`src/rtl/alu_seq_if.sv`:
```
// Request/response bundle between the control unit and the sequential ALU.
// The control unit is the master. The ALU is the slave.
interface alu_seq_if #(
   parameter int WIDTH = 8
);
   logic             start;
   logic [2:0]       select;
   logic [WIDTH-1:0] reg_a;
   logic [WIDTH-1:0] reg_b;
   logic             ready;
   logic             done;
   logic [WIDTH-1:0] out;
   logic [WIDTH-1:0] out_hi;
   logic             zero_flag;
   logic             carrier_flag;
   logic             negative_flag;
   logic             overflow_flag;

   modport master (
      output start, select, reg_a, reg_b,
      input  ready, done, out, out_hi,
      input  zero_flag, carrier_flag, negative_flag, overflow_flag
   );

   modport slave (
      input  start, select, reg_a, reg_b,
      output ready, done, out, out_hi,
      output zero_flag, carrier_flag, negative_flag, overflow_flag
   );
endinterface

```
`src/rtl/alu_seq.sv`:
```
// Multi-cycle ALU with an IDLE/RUN/DONE handshake.
// Single-step ops finish in one cycle. MUL, DIV and MOD iterate WIDTH times.
module alu_seq #(
   parameter int WIDTH = 8
) (
   input  logic      clk,
   input  logic      reset,
   alu_seq_if.slave  bus
);
   localparam int CW  = $clog2(WIDTH + 1);
   localparam int MSB = WIDTH - 1;

   localparam logic [2:0] OP_ADD = 3'd0;
   localparam logic [2:0] OP_SUB = 3'd1;
   localparam logic [2:0] OP_MUL = 3'd2;
   localparam logic [2:0] OP_DIV = 3'd3;
   localparam logic [2:0] OP_MOD = 3'd4;
   localparam logic [2:0] OP_AND = 3'd5;
   localparam logic [2:0] OP_OR  = 3'd6;
   localparam logic [2:0] OP_XOR = 3'd7;

   typedef enum logic [1:0] {IDLE, RUN, DONE} state_t;

   state_t           state_reg;
   logic [CW-1:0]    cnt_reg;
   logic [2:0]       op_reg;
   logic [WIDTH-1:0] b_reg;
   logic [WIDTH-1:0] hi_reg;
   logic [WIDTH-1:0] lo_reg;
   logic [WIDTH-1:0] out_reg;
   logic [WIDTH-1:0] out_hi_reg;
   logic             zero_reg;
   logic             carry_reg;
   logic             neg_reg;
   logic             ovf_reg;
   logic             done_reg;

   // Single-step results, computed straight from the bus operands.
   logic [WIDTH:0]   add_sum;
   logic [WIDTH:0]   sub_diff;
   logic [WIDTH-1:0] fast_res;
   logic             fast_c;
   logic             fast_v;
   logic             is_multi;

   always_comb begin
      add_sum  = {1'b0, bus.reg_a} + {1'b0, bus.reg_b};
      sub_diff = {1'b0, bus.reg_a} - {1'b0, bus.reg_b};
      fast_res = '0;
      fast_c   = 1'b0;
      fast_v   = 1'b0;
      case (bus.select)
         OP_ADD: begin
            fast_res = add_sum[WIDTH-1:0];
            fast_c   = add_sum[WIDTH];
            fast_v   = (bus.reg_a[MSB] == bus.reg_b[MSB]) && (fast_res[MSB] != bus.reg_a[MSB]);
         end
         OP_SUB: begin
            fast_res = sub_diff[WIDTH-1:0];
            fast_c   = sub_diff[WIDTH];
            fast_v   = (bus.reg_a[MSB] != bus.reg_b[MSB]) && (fast_res[MSB] != bus.reg_a[MSB]);
         end
         OP_AND:  fast_res = bus.reg_a & bus.reg_b;
         OP_OR:   fast_res = bus.reg_a | bus.reg_b;
         OP_XOR:  fast_res = bus.reg_a ^ bus.reg_b;
         default: fast_res = '0;
      endcase
      is_multi = (bus.select == OP_MUL) || (bus.select == OP_DIV) || (bus.select == OP_MOD);
   end

   // One iteration step.
   // MUL is shift-add on {hi,lo}, with the multiplier held in lo.
   // DIV/MOD is restoring division: the remainder is in hi and the quotient
   // shifts into lo.
   logic [WIDTH:0]   mul_sum;
   logic [WIDTH:0]   div_trial;
   logic             div_ok;
   logic [WIDTH-1:0] div_rem;
   logic [WIDTH-1:0] step_hi;
   logic [WIDTH-1:0] step_lo;
   logic [WIDTH-1:0] fin_out;
   logic [WIDTH-1:0] fin_hi;
   logic             fin_c;

   always_comb begin
      mul_sum   = {1'b0, hi_reg} + (lo_reg[0] ? {1'b0, b_reg} : '0);
      div_trial = {hi_reg, lo_reg[MSB]};
      div_ok    = (div_trial >= {1'b0, b_reg});
      div_rem   = div_trial[WIDTH-1:0] - b_reg;
      if (op_reg == OP_MUL) begin
         step_hi = mul_sum[WIDTH:1];
         step_lo = {mul_sum[0], lo_reg[WIDTH-1:1]};
      end else begin
         step_hi = div_ok ? div_rem : div_trial[WIDTH-1:0];
         step_lo = {lo_reg[WIDTH-2:0], div_ok};
      end
      // With a zero divisor every trial succeeds.
      // The quotient becomes all ones and the remainder becomes A.
      case (op_reg)
         OP_MUL: begin
            fin_out = step_lo;
            fin_hi  = step_hi;
            fin_c   = |step_hi;
         end
         OP_DIV: begin
            fin_out = step_lo;
            fin_hi  = step_hi;
            fin_c   = (b_reg == '0);
         end
         default: begin
            fin_out = step_hi;
            fin_hi  = step_hi;
            fin_c   = (b_reg == '0);
         end
      endcase
   end

   always_ff @(posedge clk or posedge reset) begin
      if (reset) begin
         state_reg  <= IDLE;
         cnt_reg    <= '0;
         op_reg     <= '0;
         b_reg      <= '0;
         hi_reg     <= '0;
         lo_reg     <= '0;
         out_reg    <= '0;
         out_hi_reg <= '0;
         zero_reg   <= 1'b0;
         carry_reg  <= 1'b0;
         neg_reg    <= 1'b0;
         ovf_reg    <= 1'b0;
         done_reg   <= 1'b0;
      end else begin
         done_reg <= 1'b0;
         case (state_reg)
            IDLE: begin
               if (bus.start) begin
                  op_reg <= bus.select;
                  b_reg  <= bus.reg_b;
                  if (is_multi) begin
                     hi_reg    <= '0;
                     lo_reg    <= bus.reg_a;
                     cnt_reg   <= CW'(WIDTH);
                     state_reg <= RUN;
                  end else begin
                     out_reg    <= fast_res;
                     out_hi_reg <= '0;
                     zero_reg   <= (fast_res == '0);
                     carry_reg  <= fast_c;
                     neg_reg    <= fast_res[MSB];
                     ovf_reg    <= fast_v;
                     done_reg   <= 1'b1;
                     state_reg  <= DONE;
                  end
               end
            end
            RUN: begin
               hi_reg  <= step_hi;
               lo_reg  <= step_lo;
               cnt_reg <= cnt_reg - CW'(1);
               if (cnt_reg == CW'(1)) begin
                  out_reg    <= fin_out;
                  out_hi_reg <= fin_hi;
                  zero_reg   <= (fin_out == '0);
                  carry_reg  <= fin_c;
                  neg_reg    <= fin_out[MSB];
                  ovf_reg    <= 1'b0;
                  done_reg   <= 1'b1;
                  state_reg  <= DONE;
               end
            end
            DONE:    state_reg <= IDLE;
            default: state_reg <= IDLE;
         endcase
      end
   end

   assign bus.ready         = (state_reg == IDLE);
   assign bus.done          = done_reg;
   assign bus.out           = out_reg;
   assign bus.out_hi        = out_hi_reg;
   assign bus.zero_flag     = zero_reg;
   assign bus.carrier_flag  = carry_reg;
   assign bus.negative_flag = neg_reg;
   assign bus.overflow_flag = ovf_reg;
endmodule

```
`src/flat_wrapper.sv`:
```
// flat-port wrapper written by rule: the top's interface ports become plain ports
module alu_seq_flat 
#(
   parameter int WIDTH = 8
)
  (clk, reset, bus_start, bus_select, bus_reg_a, bus_reg_b, bus_ready, bus_done, bus_out, bus_out_hi, bus_zero_flag, bus_carrier_flag, bus_negative_flag, bus_overflow_flag);
  alu_seq_if #(.WIDTH(WIDTH)) bus_i ();
  input  logic clk;
  input  logic reset;
  input wire logic [$bits(bus_i.start)-1:0] bus_start;
  input wire logic [$bits(bus_i.select)-1:0] bus_select;
  input wire logic [$bits(bus_i.reg_a)-1:0] bus_reg_a;
  input wire logic [$bits(bus_i.reg_b)-1:0] bus_reg_b;
  output wire logic [$bits(bus_i.ready)-1:0] bus_ready;
  output wire logic [$bits(bus_i.done)-1:0] bus_done;
  output wire logic [$bits(bus_i.out)-1:0] bus_out;
  output wire logic [$bits(bus_i.out_hi)-1:0] bus_out_hi;
  output wire logic [$bits(bus_i.zero_flag)-1:0] bus_zero_flag;
  output wire logic [$bits(bus_i.carrier_flag)-1:0] bus_carrier_flag;
  output wire logic [$bits(bus_i.negative_flag)-1:0] bus_negative_flag;
  output wire logic [$bits(bus_i.overflow_flag)-1:0] bus_overflow_flag;
  assign bus_i.start = bus_start;
  assign bus_i.select = bus_select;
  assign bus_i.reg_a = bus_reg_a;
  assign bus_i.reg_b = bus_reg_b;
  assign bus_ready = bus_i.ready;
  assign bus_done = bus_i.done;
  assign bus_out = bus_i.out;
  assign bus_out_hi = bus_i.out_hi;
  assign bus_zero_flag = bus_i.zero_flag;
  assign bus_carrier_flag = bus_i.carrier_flag;
  assign bus_negative_flag = bus_i.negative_flag;
  assign bus_overflow_flag = bus_i.overflow_flag;
  alu_seq #(.WIDTH(WIDTH)) u_core (.clk(clk), .reset(reset), .bus(bus_i));
endmodule
```
`config.mk`:
```
export PLATFORM = ihp-sg13g2
export DESIGN_NAME = alu_seq_flat
export DESIGN_NICKNAME = d
export VERILOG_FILES = /design/src/rtl/alu_seq_if.sv /design/src/rtl/alu_seq.sv /design/src/flat_wrapper.sv
export SDC_FILE = /design/constraint.sdc
export NUM_CORES = 1
export LEC_CHECK = 0
export ABC_AREA = 1
export BUFFER_PORTS_ARGS = -buffer_cell sg13g2_buf_2
export CAP_MARGIN = 10
export CORE_MARGIN = 22
export CORE_UTILIZATION = 65
export CTS_CLUSTER_SIZE = 8
export DETAILED_ROUTE_END_ITERATION = 8
export PLACE_DENSITY = 0.88
export SYNTH_ARGS = -nofsm -noshare
export SYNTH_HDL_FRONTEND = slang
export SYNTH_SLANG_ARGS = --single-unit
```
`constraint.sdc`:
```
create_clock -name clk -period 3.15 [get_ports clk]
set_input_delay 0.1575 -clock clk [delete_from_list [all_inputs] [get_ports clk]]
set_output_delay 0.1575 -clock clk [all_outputs]
set_load 0.005 [all_outputs]
```
==> impl_metrics.toml, run 1 <==
[status]
outcome = "finished clean"

[power_and_ir_drop]
combPwrFrac_pct = 52.6
internal_power_uw = 2250
seqPwrFrac_pct = 40.8
swShare_pct = 41.7
power-per-cell-area_nw_per_um2 = 497
p_clk_share_pct = 6.6
p_sw_uw = 1610
leakage_uw = 0.234
peakVddDrop_mv = 7.55
p_total_uw = 3870

[detailed_routing]
ant_nets = 0
drt_wl_total_um = 15600
via_per_inst = 6.35
drt-pass1-iter-count = 4
wl_per_cell_um = 23.9
drtIter0Drc = 297
drc = 0
num_vias = 4126

[floorplanning]
core_um2 = 10800
design.portCount = 44
initial_utilization_pct = 68.0
die_h_um = 150
fp-row-count = 27
n_tap_cell = 0
fp.dieW_um = 150
dieArea_um2 = 22600

[critical_path]
crit_slowest_cell = "dfrbpq_1"
cp.required_ns = 3.28
crit_top_cell = "nand2_2"
endpoint_kind = "flop"
start_kind = "flop"
arrival_ns = 2.42
worst-path-max-fanout = 8
path_class = "reg -> reg"
crit_chain = "inv_8 -> nand2_1 -> a21oi_2 -> nand2_2 -> nand3_1 -> nand2_2 -> nand2_2 -> nand2_2 -> nand2_2 -> nand3_1 -> nand3_1 -> nand3_1 -> buf_1 -> nand2b_2 -> and2_1 -> o21ai_1 -> and2_1 -> nand3_1 -> nand2_1 -> nand2_2"
critPathMaxStageDelay_ns = 0.26

[synthesis]
netlist_instances = 589
syn-cell-area_um2 = 7360
synth_seq_cells = 53
synthDistinctLibCells = 33
avgSynthCellArea_um2 = 12.5
ys.warnings.count = 1
syn_nets = 611
yosysSeqAreaShare_pct = 35.3

[global_route]
grt_max_degree = 9
grt_pass1_vias = 3968
grt_overflow = 0
grt_pass1_wl_um = 24400
grt_usage_pct = 9.66
antenna_found_initial = 0

[final_layout]
n_antenna_cell = 0
area_growth_pct = 5.59
final_util_pct = 71.8
drive_above_1_share_pct = 15.2
layout.nets = 671

[placement]
dpl.hpwl_um = 12700
routabilityCongestion = 0.529
portBuffers = 43

[clock_tree]
cts_setup_buffers = 0
htree_levels = 3
cts_hold_buf = 0
clk_pin_slew_ns = 0.05
cts_tree = "done"
cts_repair_resize_count = 0
cts-buffers-inserted = 9
clkLatencyLatePin_ns = 0.24
root_buffer = "buf_4"
cts_max_path_buffers = 2
cts_sinks = 53

[timing]
maxSlewViolCount = 0
fin_skew_ns = 0.00767
relSlewSlack_pct = 78.7
fin_crit_sh_pct = 72.6
finalSetupTns_ns = 0
rsz0062_at_grt = "false"
max_freq_mhz = 437
holdWs_ns = 0.129
tightest_slew_ns = 0.533
finalHoldViolations = 0
layout_min_cycle_time_ns = 2.29
drv_fanout = 0
setup_violations = 0

[job]
cap_violations = 0

[worst_hold_path]
hold_path_class = "in -> reg"
## power groups by stage
stage	clock network [µW]	logic (µW)	registers [µW]
after floorplan	0	1600	1510
after global placement	0	1930	1570
after detailed placement	0	1980	1580
after CTS	259	2000	1570
after global routing	287	2230	1590
final	255	2030	1580
## logic make-up (layout without fill, tap and decap cells)
| logic type | after synthesis | count (layout) | share of synthesized area, % |
|---|---|---|---|
| flip-flops | 53 | 53 | 35.3 |
| XOR/XNOR | 22 | 22 | 4.34 |
| AO/OA/AOI/OAI | 135 | 135 | 17.7 |
| buffers and inverters | 112 | 173 | 11.6 |
| multiplexers | 1 | 1 | 0.246 |
| AND/OR/NAND/NOR | 266 | 266 | 30.8 |
## layer usage
metal | track usage [%] | wire length, µm | part of all wire, % | vias up
Metal1 | - | - | - | 2072
Metal2 | 24.4 | 7760 | 50 | 1878
Metal3 | 14.9 | 6720 | 43 | 176
Metal4 | 0.522 | 1090 | 7.0 | 0
Metal5 | 0 | 0 | 0 | -
## cell type report
| cell class | count | area (µm²) |
|---|---|---|
| Timing Repair Buffer | 75 | 622 |
| Clock inverter | 3 | 16.3 |
| Sequential cell | 53 | 2600 |
| Clock buffer | 9 | 131 |
| Multi-Input combinational cell | 424 | 3910 |
| Inverter | 86 | 499 |
| Fill cell | 523 | 3050 |
## Yosys cell counts
master      n  area (µm²)
buf_1      10        72.6
nand2b_1   11        99.8
inv_8       1        18.1
nand2_1   104         755
buf_4       7         102
a221oi_1    1        14.5
xor2_1      2        29.0
buf_8       7         165
o21ai_1    66         599
inv_4       2        21.8
a21oi_1    41         372
nand3_1    47         426
dfrbpq_1   53        2600
a21oi_2     5        72.6
a22oi_1    19         206
and3_1      1        12.7
buf_2       2        18.1
nand2_2    24         261
and2_1      5        45.4
nand4_1     6        65.3
xnor2_1    20         290
a21o_1      3        38.1
nor3_2      1        16.3
nor2b_1     9        81.6
mux2_1      1        18.1
nand2b_2    6        87.1
nor4_1      3        32.7
inv_2       4        29.0
nand3b_1    2        25.4
nor3_1      3        27.2
inv_1      79         430
nor2_2      4        43.5
nor2_1     40         290
## per-stage QoR
stage | setup slack [ns] | area, µm² | cells
3_5_place_dp | 0.939 | 7630 | 638
6_report | 0.862 | 7770 | 650
2_1_floorplan | 1.47 | 7360 | 589
5_1_grt | 0.737 | 7770 | 650
4_1_cts | 0.922 | 7770 | 650
3_3_place_gp | 1.16 | 7630 | 638
## path summary, 6_finish.rpt
path	startpoint	endpoint	slack, ns	cells after the start
max	u_core.hi_reg[0]	u_core.bus.carrier_flag	0.86	20
min	bus_select[2]	u_core.op_reg[2]	0.13	3
max reg2reg	u_core.hi_reg[0]	u_core.bus.carrier_flag	0.86	20
min reg2reg	u_core.op_reg[1]	u_core.op_reg[1]	0.30	2
max in group asynchronous	reset	u_core.op_reg[0]	2.36	4
min in group asynchronous	reset	u_core.bus.out[4]	0.22	2
## worst max-delay path, delay by kind of cell, from the launching register on
family / cells / cell delay (ns)
and+or+nand+nor: 16 / 1.37
buffers and inverters: 2 / 0.27
AOI/OAI and AO/OA: 2 / 0.27
DFF: 1 / 0.26
## cell usage in the layout (no fill, tap or decap), types with 19 or more instances in the layout
master    instances
xnor2_1          20
nand3_1          47
nor2_1           40
inv_1            82
nand2_1         104
a21oi_1          41
dfrbpq_1         53
buf_1            32
o21ai_1          66
nand2_2          24
a22oi_1          19
buf_2            43
No activity file was read; power rests on OpenSTA's default activity.
==> run 2, diff against run 1 <==
ABC_AREA = 0   (was 1)
CORE_UTILIZATION = 56   (was 65)
PLACE_DENSITY = 0.79   (was 0.88)
clock period = 2 ns   (was 3.15 ns; I/O delays follow)
==> run 2 against run 1 <==
  * Non-clock buffer count is 38 higher
  * Hold slack got worse by 0.0055 ns
  * Sequential cell count is the same
  * Clock-buffer cell count did not move
  * Critical path type unchanged
  * Critical endpoint unchanged
==> impl_metrics.toml, run 2 <==
[synthesis]
ys.warnings.count = 1
syn_nets = 715
synth_seq_cells = 53
synth_area_leaders = "dfrbpq_1 30%, o21ai_1 8.5%, nand2_1 7.8%"
synth.cells.most_frequent = "93 x nand2_1, 81 x o21ai_1, 74 x nor2_1, 63 x a21oi_1, 53 x dfrbpq_1"
synthDistinctLibCells = 32
synth.largest_area_cell = "dfrbpq_1"
netlist_instances = 693
yosysSeqAreaShare_pct = 30.0
synth_top_area_share_pct = 30.0
synth.most_common_cell = "nand2_1"
avgSynthCellArea_um2 = 12.5
synth_flop_cell = "dfrbpq_1"
syn-cell-area_um2 = 8660

[power_and_ir_drop]
power-per-cell-area_nw_per_um2 = 638
leakage_uw = 0.395
internal_power_uw = 3480
p_clk_share_pct = 6.9
seqPwrFrac_pct = 39.7
swShare_pct = 40.5
combPwrFrac_pct = 53.4
p_sw_uw = 2370
peakVddDrop_mv = 14.5

[timing]
max_freq_mhz = 525
maxSlewViolCount = 0
setup_violations = 0
fin_skew_ns = 0.00711
layout_min_cycle_time_ns = 1.90
fin_crit_sh_pct = 95.1
relSlewSlack_pct = 84.9
tightest_slew_ns = 0.377
holdWs_ns = 0.123
drv_fanout = 0
finalHoldViolations = 0

[floorplanning]
die_h_um = 168
initial_utilization_pct = 57.8
fp-row-count = 32
design.portCount = 44
core_um2 = 15000
fp.dieW_um = 168
n_tap_cell = 0
dieArea_um2 = 28300

[detailed_routing]
drc = 0
ant_nets = 0
route.metal4.wl_um = 1450
drtIter0Drc = 499
wl_per_cell_um = 26.5
drt_wl_total_um = 20200
via_per_inst = 7.00
num_vias = 5319
drt-pass1-iter-count = 5
wl_metal3_um = 8680
wl_metal2_um = 10000

[critical_path]
rr_endpoint = "u_core.bus.carrier_flag"
r2r-start = "u_core.hi_reg[0]"
crit_top_cell = "a221oi_1"
worstRegToRegCells = 11
arrival_ns = 2.02
cp.required_ns = 2.12
start_kind = "flop"
worst-path-buf-inv = 1
crit_slowest_cell = "dfrbpq_1"
regToRegSetupSlack_ns = 0.1
path_class = "reg -> reg"
worst-path-max-fanout = 8
cp_top_family = "simple AND/OR/NAND/NOR gates"
endpoint_kind = "flop"
critPathMaxStageDelay_ns = 0.26
crit_chain = "nand2b_1 -> a221oi_1 -> or3_2 -> buf_1 -> nand2_1 -> a221oi_1 -> xnor2_1 -> mux2_1 -> nand4_1 -> o21ai_1 -> nand3_1"

[final_layout]
mostFrequentLayoutCells = "93 x nand2_1, 81 x o21ai_1, 74 x nor2_1"
drive_above_1_share_pct = 8.29
final_common_cell = "nand2_1"
final_util_pct = 61.3
num-fill-cells = 868
n_antenna_cell = 0
area_growth_pct = 5.95
layout.nets = 781

[global_route]
grt_pass1_wl_um = 31800
grt_pass1_vias = 4972
grt_usage_pct = 9.57
antenna_found_initial = 0
grt_overflow = 0
grt_max_degree = 9

[worst_hold_path]
hold_path_depth = 2
worstHoldEndpoint = "u_core.b_reg[2]"
hold_path_class = "in -> reg"
worstHoldStart = "bus_reg_b[2]"

[clock_tree]
cts_sinks = 53
cts_hold_buf = 0
cts_tree = "done"
clk_pin_slew_ns = 0.05
cts-buffers-inserted = 9
cts_max_path_buffers = 2
root_buffer = "buf_4"
htree_levels = 3
clkLatencyLatePin_ns = 0.24

[status]
outcome = "finished clean"

[placement]
routabilityCongestion = 0.515
portBuffers = 43
dpl.hpwl_um = 16400

[job]
cap_violations = 0
-- run 2: cell types whose count changed after synthesis, sizes merged, moves of 17 or more --
| cell | previous run | this run |
|---|---|---|
| nand2 | 128 | 93 |
| buf | 26 | 58 |
| inv | 86 | 35 |
| nand3 | 47 | 24 |
| mux2 | 1 | 18 |
| a221oi | 1 | 19 |
| nor2 | 44 | 74 |
| a21oi | 46 | 64 |
| a21o | 3 | 20 |
-- run 2: kinds of logic (layout without fill, tap and decap cells) --
logic type             count (synthesis)  after routing  share of synthesized area [%]
buffers and inverters                 93            160                           8.74
XOR/XNOR                              32             32                           5.36
flip-flops                            53             53                           30.0
multiplexers                          18             18                           3.77
AND/OR/NAND/NOR                      297            297                           28.8
AO/OA/AOI/OAI                        200            200                           23.4
-- run 2: worst max-delay path by stage --
stage / startpoint / to / depth (start not counted)
3_3_place_gp: bus_reg_b[0] / u_core.bus.zero_flag / 11
6_report: u_core.hi_reg[0] / u_core.bus.carrier_flag / 11
3_5_place_dp: bus_reg_a[2] / u_core.bus.zero_flag / 11
2_1_floorplan: u_core.lo_reg[7] / u_core.bus.carrier_flag / 12
5_1_grt: u_core.b_reg[1] / u_core.bus.carrier_flag / 11
4_1_cts: u_core.hi_reg[0] / u_core.bus.carrier_flag / 11
-- run 2: worst register-to-register path: stages, from the launching register on --
cell      delay (ns)
dfrbpq_1        0.26
nand2b_1        0.12
a221oi_1        0.20
or3_2           0.19
buf_1           0.09
nand2_1         0.06
a221oi_1        0.21
xnor2_1         0.14
mux2_1          0.16
nand4_1         0.12
o21ai_1         0.14
nand3_1         0.09
-- run 2: per-layer routing --
metal	vias to the layer above	part of all wire, %	global-route usage (%)
Metal5	-	0.13	0
Metal4	4	7.2	0.144
Metal2	2487	50	25.0
Metal3	258	43	14.4
Metal1	2570	-	-
-- run 2: timing repair --
action	CTS	global route
resized for setup	0	4
setup endpoints to repair	0	5
setup buffers	0	3
-- run 2: power by group through the flow --
stage	sequential (µW)	clock [µW]	combinational, µW
3_3_place_gp	2320	0	2950
5_1_grt	2370	445	3400
6_report	2320	402	3130
3_5_place_dp	2340	0	3020
2_1_floorplan	2180	0	2320
4_1_cts	2320	411	3030
-- run 2: metrics by stage --
stage          power (µW)  TNS [ns]  worst slack, ns  cell area [µm²]  instances
2_1_floorplan        4500         0            0.324             8660        693
3_3_place_gp         5270         0            0.154             9000        745
3_5_place_dp         5360         0           0.0496             9000        745
4_1_cts              5760         0           0.0819             9140        757
5_1_grt              6210  -0.00559         -0.00559             9180        760
6_report             5850         0           0.0970             9180        760
-- run 2: layout make-up --
cell class,instances,area [µm²],area share (%)
clock buffers,9,131,1.42
inverters,35,192,2.10
clock inverters,3,16.3,0.178
flip-flops and latches,53,2600,28.3
multi-input cells,547,5310,57.9
repair buffers,113,929,10.1
==> run 3, diff against run 2 <==
REMOVE_ABC_BUFFERS = 1   (was not set)
==> run 3 against run 2 <==
  * First-iteration DRC count is 9.8% lower
  * Maximum frequency is 0.20% lower
  * Power is 1.4% higher
  * Hold slack worse by 0.0061 ns
  * Largest cell class unchanged
  * Critical endpoint unchanged
  * Sequential share of layout area is 0.13 points lower
  * Final cell count is 1.2% higher
  * Die area stayed put
  * Critical path type unchanged
  * Sequential cell count stayed put
==> impl_metrics.toml, run 3 (same netlist as run 2, synthesis figures left out) <==
[status]
outcome = "finished clean"

[floorplanning]
n_tap_cell = 0
dieArea_um2 = 28300
fp.dieW_um = 168
design.portCount = 44
core_um2 = 15000
fp-row-count = 32
die_h_um = 168
initial_utilization_pct = 57.8

[critical_path]
crit_chain = "nand2b_1 -> a21o_1 -> o21ai_1 -> a21o_1 -> nand3_1 -> xnor2_1 -> o21ai_1 -> nand4_1 -> o21ai_1 -> nand3_1"
crit_end = "u_core.bus.carrier_flag"
cp.required_ns = 2.11
crit_top_cell = "o21ai_1"
regToRegSetupSlack_ns = 0.09
worstRegToRegCells = 10
endpoint_kind = "flop"
arrival_ns = 2.01
critPathMaxStageDelay_ns = 0.22
path_class = "reg -> reg"
rr_endpoint = "u_core.bus.carrier_flag"
worst-path-max-fanout = 4
setup.worst_path.start = "u_core.b_reg[5]"
crit_slowest_cell = "dfrbpq_1"
r2r-start = "u_core.b_reg[5]"
start_kind = "flop"

[worst_hold_path]
hold_path_class = "in -> reg"

[global_route]
grt_pass1_vias = 5043
antenna_found_initial = 0
grt_overflow = 0
grt_pass1_wl_um = 32000
grt_usage_pct = 9.50
grt_max_degree = 9

[timing]
setup_violations = 0
layout_setup_ws_ns = 0.0931
max_freq_mhz = 524
relSlewSlack_pct = 83.8
finalHoldViolations = 0
fin_crit_sh_pct = 95.3
tightest_slew_ns = 0.406
holdWs_ns = 0.117
maxSlewViolCount = 0
layout_min_cycle_time_ns = 1.91
rsz0062_at_grt = "false"
fin_skew_ns = 0.0160
drv_fanout = 0
finalSetupTns_ns = 0

[placement]
placedCellCount = 752
portBuffers = 43
routabilityCongestion = 0.535
dpl.hpwl_um = 16600
place_ws_ns = 0.0811
post_dp_cell_area_um2 = 9040

[clock_tree]
cts-buffers-inserted = 9
clkLatencyLatePin_ns = 0.24
cts_max_path_buffers = 2
cts_tree = "done"
root_buffer = "buf_4"
cts_sinks = 53
clk_pin_slew_ns = 0.06
htree_levels = 3

[final_layout]
drive_above_1_share_pct = 8.32
stdcell_count = 769
area_growth_pct = 6.49
finalInstanceArea_um2 = 9220
n_antenna_cell = 0
final_common_cell = "nand2_1"
mostFrequentLayoutCells = "93 x nand2_1, 81 x o21ai_1, 74 x nor2_1"
layout.nets = 790

[detailed_routing]
wl_metal2_um = 10000
drt_wl_total_um = 20400
via_per_inst = 7.02
wl_per_cell_um = 26.5
wl_metal3_um = 8560
route.metal4.wl_um = 1780
drtIter0Drc = 450
drc = 0
ant_nets = 0
drt-pass1-iter-count = 5
num_vias = 5398

[power_and_ir_drop]
peakVddDrop_mv = 18.7
power-per-cell-area_nw_per_um2 = 644
leakage_uw = 0.393

[job]
cap_violations = 0
run 3: worst max-delay path: cells and delay by family (launching register included):
family	cells	cell delay, ns
XOR/XNOR	1	0.17
AND/OR/NAND/NOR	4	0.55
flip-flops	1	0.22
AO/OA/AOI/OAI	5	0.85
run 3: cell type report:
| type | instances | area (µm²) |
|---|---|---|
| Inverter | 35 | 192 |
| Sequential cell | 53 | 2600 |
| Clock inverter | 3 | 16.3 |
| Fill cell | 847 | 5760 |
| Multi-Input combinational cell | 547 | 5310 |
| Timing Repair Buffer | 122 | 976 |
| Clock buffer | 9 | 131 |
run 3: worst min-delay path by stage:
stage                     cells past startpoint                      from                        to  slack (ns)
after floorplan                               1              bus_reg_b[2]           u_core.b_reg[2]        0.23
after global placement                        2  u_core.bus.overflow_flag  u_core.bus.overflow_flag        0.27
after detailed placement                      2      u_core.bus.out_hi[7]      u_core.bus.out_hi[7]        0.27
after CTS                                     2              bus_reg_b[2]           u_core.b_reg[2]        0.11
after global routing                          2              bus_reg_b[2]           u_core.b_reg[2]        0.11
final                                         2              bus_reg_b[2]           u_core.b_reg[2]        0.12
run 3: what timing repair did:
item | CTS | global route
setup buffers | 0 | 5
resized for setup | 0 | 2
endpoints found under the setup margin | 0 | 2
hold endpoints to repair | 0 | 0
hold buffers | 0 | 0
run 3: power breakdown:
group	internal, µW	switching (µW)
Clock	171	239
Sequential	2050	239
Combinational	1290	1950
Total	3510	2430
run 3: metal layers:
layer,GRT usage (%),vias up,share of wire [%]
Metal4,0.432,0,8.8
Metal5,0,-,0
Metal2,25.1,2486,49
Metal3,13.9,321,42
Metal1,-,2591,-
run 3: metrics by stage:
step	utilization, %	total power [µW]
global placement	60.3	5330
global route	61.6	6300
CTS	61.3	5810
detailed placement	60.3	5400
floorplan	-	4310
finish	61.6	5940
